`config.mk`:
```
export PLATFORM = ihp-sg13g2
export DESIGN_NAME = pc_sequencer
export DESIGN_NICKNAME = d
export VERILOG_FILES = /design/src/rtl/pc_sequencer.sv
export SDC_FILE = /design/constraint.sdc
export NUM_CORES = 1
export LEC_CHECK = 0
export BUFFER_PORTS_ARGS = -buffer_cell sg13g2_buf_2
export CORE_MARGIN = 18
export CORE_UTILIZATION = 53
export CTS_CLUSTER_DIAMETER = 150
export DETAILED_ROUTE_END_ITERATION = 7
export MAX_ROUTING_LAYER = Metal4
export PLACE_DENSITY = 0.8
export SKIP_CTS_REPAIR_TIMING = 1
export SLEW_MARGIN = 20
export SYNTH_ARGS = -nofsm -noshare
export SYNTH_HDL_FRONTEND = slang
export SYNTH_SLANG_ARGS = --single-unit
```
`constraint.sdc`:
```
create_clock -name clk -period 1.8 [get_ports clk]
set_input_delay 0.27 -clock clk [delete_from_list [all_inputs] [get_ports clk]]
set_output_delay 0.27 -clock clk [all_outputs]
set_load 0.01 [all_outputs]
```
`src/rtl/pc_sequencer.sv`:
```
// Program-counter and fetch sequencer: issues sequential fetch addresses, redirects on
// taken branches with a fixed flush window, and parks in HALT on request.
module pc_sequencer #(
    parameter int unsigned      PC_W         = 32,
    parameter int unsigned      OFF_W        = 22,
    parameter logic [PC_W-1:0]  RESET_PC     = '0,
    parameter int unsigned      FLUSH_CYCLES = 2
) (
    input  logic             clk,
    input  logic             rst_n,
    output logic             fetch_valid,
    input  logic             fetch_ready,
    output logic [PC_W-1:0]  fetch_pc,
    input  logic             br_valid,
    input  logic             br_take,
    input  logic [PC_W-1:0]  br_pc,
    input  logic [OFF_W-1:0] br_off,
    input  logic             halt_req,
    output logic             flush,
    output logic             redirect,
    output logic             halted
);

    localparam int unsigned CNT_W = (FLUSH_CYCLES > 1) ? $clog2(FLUSH_CYCLES) : 1;

    typedef enum logic [1:0] {BOOT, RUN, FLUSH, HALT} state_t;

    state_t           state;
    logic [CNT_W-1:0] flush_cnt;
    logic [PC_W-1:0]  br_base;
    logic [PC_W-1:0]  off_ext;
    logic [PC_W-1:0]  target;

    // Branch PC low bits are masked rather than sliced off so the whole port is consumed.
    assign br_base = br_pc & ~PC_W'(3);
    assign off_ext = {{(PC_W - OFF_W){br_off[OFF_W-1]}}, br_off};
    assign target  = br_base + PC_W'(4) + (off_ext << 2);

    always_ff @(posedge clk or negedge rst_n) begin
        if (!rst_n) begin
            state       <= BOOT;
            flush_cnt   <= '0;
            fetch_pc    <= RESET_PC;
            fetch_valid <= 1'b0;
            flush       <= 1'b0;
            redirect    <= 1'b0;
            halted      <= 1'b0;
        end else begin
            redirect <= 1'b0;
            case (state)
                BOOT: begin
                    state       <= RUN;
                    fetch_valid <= 1'b1;
                end
                RUN: begin
                    // A taken branch wins over both halt and the sequential increment.
                    if (br_valid && br_take) begin
                        state       <= FLUSH;
                        fetch_pc    <= target;
                        fetch_valid <= 1'b0;
                        flush       <= 1'b1;
                        redirect    <= 1'b1;
                        flush_cnt   <= CNT_W'(FLUSH_CYCLES - 1);
                    end else begin
                        if (fetch_valid && fetch_ready)
                            fetch_pc <= fetch_pc + PC_W'(4);
                        if (halt_req) begin
                            state       <= HALT;
                            fetch_valid <= 1'b0;
                            halted      <= 1'b1;
                        end
                    end
                end
                FLUSH: begin
                    if (flush_cnt == '0) begin
                        state       <= RUN;
                        flush       <= 1'b0;
                        fetch_valid <= 1'b1;
                    end else begin
                        flush_cnt <= flush_cnt - 1'b1;
                    end
                end
                HALT: begin
                    fetch_valid <= 1'b0;
                end
            endcase
        end
    end

endmodule

```
==> out/metrics.cfg, run 1 <==
[placement]
dpl_cell_area_um2 = 9090
post-dp-hpwl_mm = 14.8
dp_slack_ps = -287
gp_congestion = 0.613
portBuffers = 91

[critical_path]
critPathCaptureType = register
cp.required_ps = 1890
path_max_fanout = 6
crit_buf_inv = 2
crit_arrival_ps = 1930
critPathSlowestCell = and4_2
worstSetupStartpointType = input port
critPathTopFamily = simple AND/OR/NAND/NOR gates
crit_chain = buf_8 > xor2_1 > mux2_1 > o21ai_1 > nand3b_1 > a21o_1 > nand4_1 > buf_2 > and4_2 > nand4_1 > xor2_1 > a221oi_1
max_stage_delay_ps = 200
criticalPathCategory = input port to register

[clock_tree]
clockRootBuffer = buf_4
cts-buffers-inserted = 9
clk_pin_slew_worst_paths_ps = 40
clock_latency_ps = 230
cts_buffer_depth = 2
cts_htree_levels = 3
clock-sinks = 37
cts_tree = built

[drt]
dr.pass1.iters = 5
vias_per_cell = 6.06
metal2Wirelength_mm = 10.1
topRoutingLayerUsed = Metal4
vias = 5108
drc = 0
metal4_length_mm = 1.13
drt_iter0_markers = 342
ant_nets = 0
wl_per_cell_um = 21.6
metal3RoutedLength_mm = 7.02
finalWirelength_mm = 18.2

[power]
p_total_mw = 3.35
power.density_nw_per_um2 = 350
ir_drop_mv = 5.91
p_leak_nw = 328

[run_status]
status = finished, violations left
failed_checks = setup timing

[final_layout]
layout.nets = 902
final_util_pct = 68.0
area_growth_pct = 24.5
drive_gt1_share_pct = 16.6
diodes = 0
stdcell_area_um2 = 9560

[yosys]
ys_types = 37
syn_avg_cell_area_um2 = 12.5
seq_area_frac_synth_pct = 23.6
yosysWarnings = 1
synth_top_area_share_pct = 23.6
yosys.area.top_type = dfrbpq_1
synth_cells = 612
synth_area_leaders = dfrbpq_1, o21ai_1, xnor2_1
synth_ff_type = dfrbpq_1
yosys_register_bits = 37
synth_top_cells_by_count = nor2_1, o21ai_1, nand2_1
syn-cell-area_um2 = 7680

[sta]
tightest_slew_ps = 300
finClkSkew_ps = 3.43
hold_viol = 0
setup_viol = 1
drv_fanout = 0
final_max_slew_viol_count = 0
fin_ws_ps = -34.1
slew_headroom_pct = 88.0
fin_crit_ps = 1830
min_period_over_period_pct = 102
fmax_mhz = 545
rsz0062_at_grt = true
setup_tns_ps = -34.1

[global_routing]
overflow = 0
antenna_found_initial = 0
grt.total_usage_pct = 13.7
grt_pass1_vias = 4912
grt_pass1_wl_mm = 28.8
grt_max_degree = 9

[floorplan]
die_w_um = 156
nWellTaps = 0
initial_utilization_pct = 54.6
rows = 31
chipHeight_um = 156
core_area_um2 = 14100
ioPinCount = 96
die_area_um2 = 24500

[min_path]
timing.hold.worst.class = input port to register

[job]
maxCapViolations = 0

## sequential cells by signal, summed over array words and instances (netlist names)
| signal | flops |
|---|---|
| halted | 1 |
| state | 2 |
| fetch_pc | 30 |
| flush | 1 |
| flush_cnt | 1 |
| fetch_valid | 1 |
| redirect | 1 |
## worst register-to-register path, stage by stage, from the launching register on
cell      delay, ps
dfrbpq_1        200
and4_1          200
and4_2          210
nand2_1         100
nor4_2          170
and3_1          170
nand4_1         170
a21oi_1         120
nor2_1           50
or3_1           150
a221oi_1         70
## stage by stage
stage | hold slack, ps | std cells
2_1_floorplan | 289 | 613
3_3_place_gp | 274 | 818
3_5_place_dp | 276 | 818
4_1_cts | 212 | 830
5_1_grt | 204 | 843
6_report | 229 | 843
## worst paths after layout
path / from / endpoint / slack, ps / depth (start not counted)
worst max-delay path: br_pc[14] / fetch_pc[31] / -30 / 12
worst min-delay path: halt_req / halted / 230 / 3
worst max register to register: fetch_pc[5] / fetch_pc[30] / 30 / 10
worst min register to register: halted / halted / 290 / 1
max in group asynchronous: rst_n / fetch_pc[11] / 1070 / 3
min in group asynchronous: rst_n / state[0] / 280 / 1
## report_power, final
| part | internal (mW) | total (mW) | switching (mW) |
|---|---|---|---|
| combinational | 0.579 | 1.25 | 0.670 |
| clock | 0.188 | 0.390 | 0.201 |
| sequential | 1.52 | 1.71 | 0.186 |
## routing by layer
metal   up-vias  global-route usage [%]
Metal1     2625                       -
Metal2     2259                    27.0
Metal3      224                    13.7
Metal4        0                   0.470
Metal5        -                       -
## cell usage in the layout (no fill, tap or decap), types with 4 or more instances in the layout
| cell | count |
|---|---|
| a21o_1 | 15 |
| a21oi_1 | 50 |
| a21oi_2 | 6 |
| a221oi_1 | 16 |
| a22oi_1 | 19 |
| and2_1 | 18 |
| and3_1 | 12 |
| buf_1 | 161 |
| buf_2 | 104 |
| buf_4 | 9 |
| buf_8 | 5 |
| dfrbpq_1 | 37 |
| inv_1 | 28 |
| mux2_1 | 13 |
| nand2_1 | 56 |
| nand2b_1 | 13 |
| nand3_1 | 22 |
| nand3b_1 | 7 |
| nand4_1 | 14 |
| nor2_1 | 61 |
| nor2b_1 | 6 |
| nor3_1 | 19 |
| nor3_2 | 4 |
| nor4_1 | 4 |
| o21ai_1 | 61 |
| or2_1 | 7 |
| xnor2_1 | 36 |
| xor2_1 | 22 |
## layout make-up
cell class / instances / area (µm²)
multi-input cells: 495 / 5130
inverters: 25 / 136
repair buffers: 272 / 2320
flip-flops and latches: 37 / 1810
clock inverters: 3 / 16.3
fillers: 767 / 4500
clock buffers: 9 / 131
tie cells: 2 / 14.5
## logic make-up (layout without fill, tap and decap cells)
kind of cell / count (synthesis) / count (layout) / share of synthesized area, %
xor+xnor: 58 / 58 / 11.0
simple gates: 256 / 256 / 29.4
mux: 14 / 14 / 3.33
compound gates: 167 / 167 / 22.2
flops: 37 / 37 / 23.6
buf+inv: 79 / 309 / 10.5
other cells: 1 / 2 / 0.0945
Note: power is estimated with default switching activity, not from simulation.
==> inputs of run 2 (changes only) <==
--- a/config.mk
+++ b/config.mk
@@ -5,13 +5,15 @@
 export SDC_FILE = /design/constraint.sdc
 export NUM_CORES = 1
 export LEC_CHECK = 0
+export ABC_AREA = 1
 export BUFFER_PORTS_ARGS = -buffer_cell sg13g2_buf_2
 export CORE_MARGIN = 18
-export CORE_UTILIZATION = 53
+export CORE_UTILIZATION = 51
 export CTS_CLUSTER_DIAMETER = 150
 export DETAILED_ROUTE_END_ITERATION = 7
 export MAX_ROUTING_LAYER = Metal4
-export PLACE_DENSITY = 0.8
+export PLACE_DENSITY = 0.79
+export RECOVER_POWER = 50
 export SKIP_CTS_REPAIR_TIMING = 1
 export SLEW_MARGIN = 20
 export SYNTH_ARGS = -nofsm -noshare
==> run 2 against run 1 <==
  * The flow still finishes with violations (setup timing)
  * Non-clock buffer count decreased by 13
  * Final area decreased by 9.2%
  * Via count decreased by 17%
  * Sequential share of layout area increased by 2.0 points
  * Register-to-register slack got worse by 820 ps
  * Largest cell class unchanged
==> out/metrics.cfg, run 2 <==
[floorplan]
core_area_um2 = 12100
initial_utilization_pct = 51.7
rows = 29
die_w_um = 147
die_area_um2 = 21500
nWellTaps = 0
ioPinCount = 96
chipHeight_um = 147

[sta]
fin_ws_ps = -790
fin_crit_ps = 2590
fmax_mhz = 386
slew_headroom_pct = 87.3
tightest_slew_ps = 318
final_max_slew_viol_count = 0
rsz0062_at_grt = true
min_period_over_period_pct = 144
setup_tns_ps = -5310
drv_fanout = 0
finClkSkew_ps = 10.2
hold_viol = 0
setup_viol = 13

[final_layout]
multi_input_area_um2 = 3860
largest_register_ffs = 30
final_cell_mix = buf_1, inv_1, buf_2
fill_cells = 656
layout.nets = 874
drive_gt1_share_pct = 20.3
final_common_cell = buf_1
diodes = 0
area_growth_pct = 38.9
seq_area_um2 = 1820
top_regs = fetch_pc: 30 flops, state: 2 flops
top_register = fetch_pc
stdcell_area_um2 = 8690

[critical_path]
r2r_slack_ps = -790
critPathCaptureType = register
cp_common_cell = nor2_2
reg2reg_to = fetch_pc[31]
worstSetupStartpointType = register
critPathSlowestCell = dfrbpq_2
path_max_fanout = 3
max_stage_delay_ps = 190
criticalPathCategory = register to register
reg2regPathDepth = 34
crit_start = fetch_pc[3]
rr_startpoint = fetch_pc[3]
cp.required_ps = 1900
crit_arrival_ps = 2690

[yosys]
seq_area_frac_synth_pct = 29.0
synth_cells = 557
synth_area_leaders = dfrbpq_1, inv_1, nand2_1
syn_avg_cell_area_um2 = 11.2
synth_top_cells_by_count = inv_1, nand2_1, a21oi_1
syn-cell-area_um2 = 6250
ys_types = 26
yosys_register_bits = 37
yosysWarnings = 1
synth_most_common_cell = inv_1
yosys.area.top_type = dfrbpq_1
synth_top_area_share_pct = 29.0
synth_ff_type = dfrbpq_1

[drt]
finalWirelength_mm = 14.3
drc = 0
vias_per_cell = 5.20
ant_nets = 0
drt_iter0_markers = 319
wl_per_cell_um = 17.4
vias = 4260
dr.pass1.iters = 4

[global_routing]
antenna_found_initial = 0
grt.total_usage_pct = 12.3
overflow = 0
grt_max_degree = 9
grt_pass1_vias = 4207
grt_pass1_wl_mm = 23.1

[placement]
dp_slack_ps = -732
post-dp-hpwl_mm = 11.7
gp_congestion = 0.629
dpl_cell_area_um2 = 8170
portBuffers = 91

[power]
power.density_nw_per_um2 = 294
power.share.clock_pct = 16.6
switching_power_uw = 712
p_int_mw = 1.84
p_leak_nw = 257
ir_drop_mv = 6.71
switching_share_pct = 27.9
p_comb_share_pct = 32.2
p_seq_share_pct = 51.3

[min_path]
min_to = halted
hold_path_startpoint = halt_req
worstHoldPathCells = 3
timing.hold.worst.class = input port to register

[run_status]
status = finished, violations left
failed_checks = setup timing

[clock_tree]
cts-buffers-inserted = 9
cts_htree_levels = 3
clock_latency_ps = 230
cts_buffer_depth = 2
clock-sinks = 37
clockRootBuffer = buf_4
clk_pin_slew_worst_paths_ps = 50
cts_tree = built

[job]
maxCapViolations = 0

==> run 2: through the flow <==
| step | std cells | hold slack (ps) | power (mW) | utilization, % |
|---|---|---|---|---|
| after CTS | 807 | 221 | 2.52 | 69.0 |
| after global placement | 791 | 273 | 2.06 | 67.5 |
| after global routing | 819 | 213 | 2.70 | 71.8 |
| after detailed placement | 791 | 275 | 2.10 | 67.5 |
| after floorplan | 558 | 289 | 1.72 | - |
| final | 819 | 234 | 2.55 | 71.8 |
==> run 2: worst max-delay path by stage <==
stage,to,depth (start not counted)
5_1_grt,fetch_pc[31],34
2_1_floorplan,fetch_pc[31],34
6_report,fetch_pc[31],34
4_1_cts,fetch_pc[31],34
3_5_place_dp,fetch_pc[31],34
3_3_place_gp,fetch_pc[31],34
==> run 2: cells by family (layout without fill, tap and decap cells) <==
group | Yosys count | after routing | share of synthesized area (%)
compound gates | 135 | 135 | 20.8
xor+xnor | 42 | 42 | 9.75
buf+inv | 121 | 382 | 11.1
flops | 37 | 37 | 29.0
other cells | 1 | 2 | 0.116
simple gates | 221 | 221 | 29.3
==> run 2: final cells by class <==
cell class,instances,area share [%]
repair buffers,259,25.6
clock inverters,3,0.188
multi-input cells,398,44.4
inverters,107,6.83
flip-flops and latches,37,20.9
tie cells,2,0.167
clock buffers,13,1.84
==> run 2: power by group through the flow <==
| stage | Combinational [mW] | Clock [mW] | Sequential [mW] |
|---|---|---|---|
| 6_report | 0.820 | 0.423 | 1.31 |
| 4_1_cts | 0.782 | 0.428 | 1.31 |
| 2_1_floorplan | 0.386 | 0 | 1.34 |
| 3_3_place_gp | 0.745 | 0 | 1.31 |
| 3_5_place_dp | 0.778 | 0 | 1.32 |
| 5_1_grt | 0.918 | 0.464 | 1.32 |
==> run 2: per-layer routing <==
layer / share of wire, % / global-route usage, % / vias up / wire [µm]
Metal1: - / - / 2325 / -
Metal2: 57 / 23.7 / 1831 / 8150
Metal3: 40 / 12.8 / 104 / 5650
Metal4: 3.1 / 0.259 / 0 / 447
Metal5: 0 / - / - / 0
==> run 2: worst max-delay path, delay by kind of cell (launching register included) <==
| kind | cells | cell delay [ps] |
|---|---|---|
| compound gates | 2 | 150 |
| buf+inv | 3 | 120 |
| simple gates | 28 | 1860 |
| xor+xnor | 1 | 130 |
| flops | 1 | 190 |
==> inputs of run 3 (changes only) <==
--- a/config.mk
+++ b/config.mk
@@ -12,10 +12,10 @@
 export CTS_CLUSTER_DIAMETER = 150
 export DETAILED_ROUTE_END_ITERATION = 7
 export MAX_ROUTING_LAYER = Metal4
-export PLACE_DENSITY = 0.79
+export PLACE_DENSITY_LB_ADDON = 0.05
 export RECOVER_POWER = 50
+export SETUP_SLACK_MARGIN = 0.3
 export SKIP_CTS_REPAIR_TIMING = 1
-export SLEW_MARGIN = 20
 export SYNTH_ARGS = -nofsm -noshare
 export SYNTH_HDL_FRONTEND = slang
 export SYNTH_SLANG_ARGS = --single-unit
==> run 3 against run 2 <==
  * The run still ends with setup timing unresolved
  * Via count rose by 0.35%
  * Combinational power rose by 3.2%
  * Sequential power barely moved
  * First-iteration DRC count fell by 34%
  * Final area rose by 2.7%
  * Die area did not move
  * Maximum frequency rose by 1.7%
  * Largest cell class unchanged
  * Register-to-register slack improved by 40 ps
  * Wire length rose by 1.1%
  * Sequential share of layout area fell by 0.57 points
  * Flip-flop and latch count did not move
==> out/metrics.cfg, run 3 (synthesis gave the netlist of run 2 again) <==
[power]
p_total_mw = 2.57
p_leak_nw = 248
ir_drop_mv = 3.95
power.density_nw_per_um2 = 288

[critical_path]
crit_start = fetch_pc[3]
r2r_slack_ps = -750
worstSetupStartpointType = register
endpoint = fetch_pc[31]
path_max_fanout = 3
max_stage_delay_ps = 200
reg2reg_to = fetch_pc[31]
reg2regPathDepth = 34
cp_common_cell = nor2_2
critPathCaptureType = register
criticalPathCategory = register to register
cp.required_ps = 1900
crit_arrival_ps = 2650
rr_startpoint = fetch_pc[3]
critPathSlowestCell = dfrbpq_2

[global_routing]
busiest_layer = Metal2
grt_max_degree = 9
grt_use_metal4_pct = 0
grt.total_usage_pct = 12.0
antenna_found_initial = 0
grt_pass1_vias = 4099
overflow = 0
metal3_usage_pct = 12.4
grt_pass1_wl_mm = 22.5
gr-usage-metal2_pct = 23.4

[drt]
vias = 4275
wl_per_cell_um = 17.1
drt_iter0_markers = 212
drc = 0
ant_nets = 0
finalWirelength_mm = 14.4
dr.pass1.iters = 4
vias_per_cell = 5.06

[floorplan]
initial_utilization_pct = 51.7
nWellTaps = 0
rows = 29
die_area_um2 = 21500
die_w_um = 147
chipHeight_um = 147
ioPinCount = 96
core_area_um2 = 12100

[run_status]
failed_checks = setup timing
status = finished, violations left

[final_layout]
area_growth_pct = 42.7
final_common_cell = buf_1
stdcell_area_um2 = 8920
top_regs = fetch_pc: 30 flops, state: 2 flops
drive_gt1_share_pct = 21.4
top_register = fetch_pc
diodes = 0
largest_register_ffs = 30
final_cell_mix = buf_1, inv_1, buf_2
layout.nets = 900

[sta]
fin_hold_ws_ps = 241
fmax_mhz = 393
setup_viol = 13
min_period_over_period_pct = 142
finClkSkew_ps = 5.88
tightest_slew_ps = 274
hold_viol = 0
drv_fanout = 0
fin_crit_ps = 2550
slew_headroom_pct = 89.1
final_max_slew_viol_count = 0
rsz0062_at_grt = true
fin_ws_ps = -747

[placement]
portBuffers = 91
dpl_cell_area_um2 = 8220
post-dp-hpwl_mm = 11.4
gp_congestion = 0.627
dp_slack_ps = -705

[clock_tree]
clock_latency_ps = 220
cts_htree_levels = 3
cts_buffer_depth = 2
cts_tree = built
clk_pin_slew_worst_paths_ps = 40
clockRootBuffer = buf_4
cts-buffers-inserted = 9
clock-sinks = 37

[job]
maxCapViolations = 0

[min_path]
timing.hold.worst.class = input port to register

run 3: changes by cell type in the layout (fill, tap and decap cells not counted), sizes merged:
cell and delta:
buf +26
run 3: layout make-up:
| class | count | area (µm²) |
|---|---|---|
| clock buffers | 13 | 160 |
| repair buffers | 285 | 2410 |
| fillers | 639 | 3180 |
| clock inverters | 3 | 16.3 |
| flip-flops and latches | 37 | 1820 |
| inverters | 107 | 593 |
| tie cells | 2 | 14.5 |
| multi-input cells | 398 | 3910 |
run 3: power breakdown:
group	internal, mW	switching (mW)	total [mW]
clock	0.213	0.206	0.420
combinational	0.401	0.445	0.846
sequential	1.24	0.0662	1.31
total	1.86	0.717	2.57
run 3: how the worst min path moves through the flow:
stage | from | end | slack (ps) | cells past startpoint
2_1_floorplan | halted | halted | 290 | 1
3_3_place_gp | halted | halted | 270 | 1
3_5_place_dp | halted | halted | 280 | 1
4_1_cts | halt_req | halted | 230 | 3
5_1_grt | halt_req | halted | 220 | 3
6_report | halt_req | halted | 240 | 3
run 3: critical path, delay by kind of cell, from the launching register on:
| family | cells | cell delay [ps] |
|---|---|---|
| AOI/OAI and AO/OA | 2 | 150 |
| xor gates and xnor gates | 1 | 120 |
| buffers and inverters | 3 | 110 |
| DFF | 1 | 200 |
| and+or+nand+nor | 28 | 1850 |
run 3: metal layers:
metal | vias up | part of all wire, % | routed length [µm]
Metal1 | 2388 | - | -
Metal2 | 1803 | 59 | 8490
Metal3 | 84 | 39 | 5580
Metal4 | 0 | 2.3 | 338
Metal5 | - | 0 | 0
run 3: per-stage QoR:
step	instances	util [%]	TNS [ps]
CTS	812	69.4	-4790
floorplan	558	-	-4900
global placement	796	67.9	-5770
global route	845	73.7	-8620
finish	845	73.7	-5690
detailed placement	796	67.9	-6530
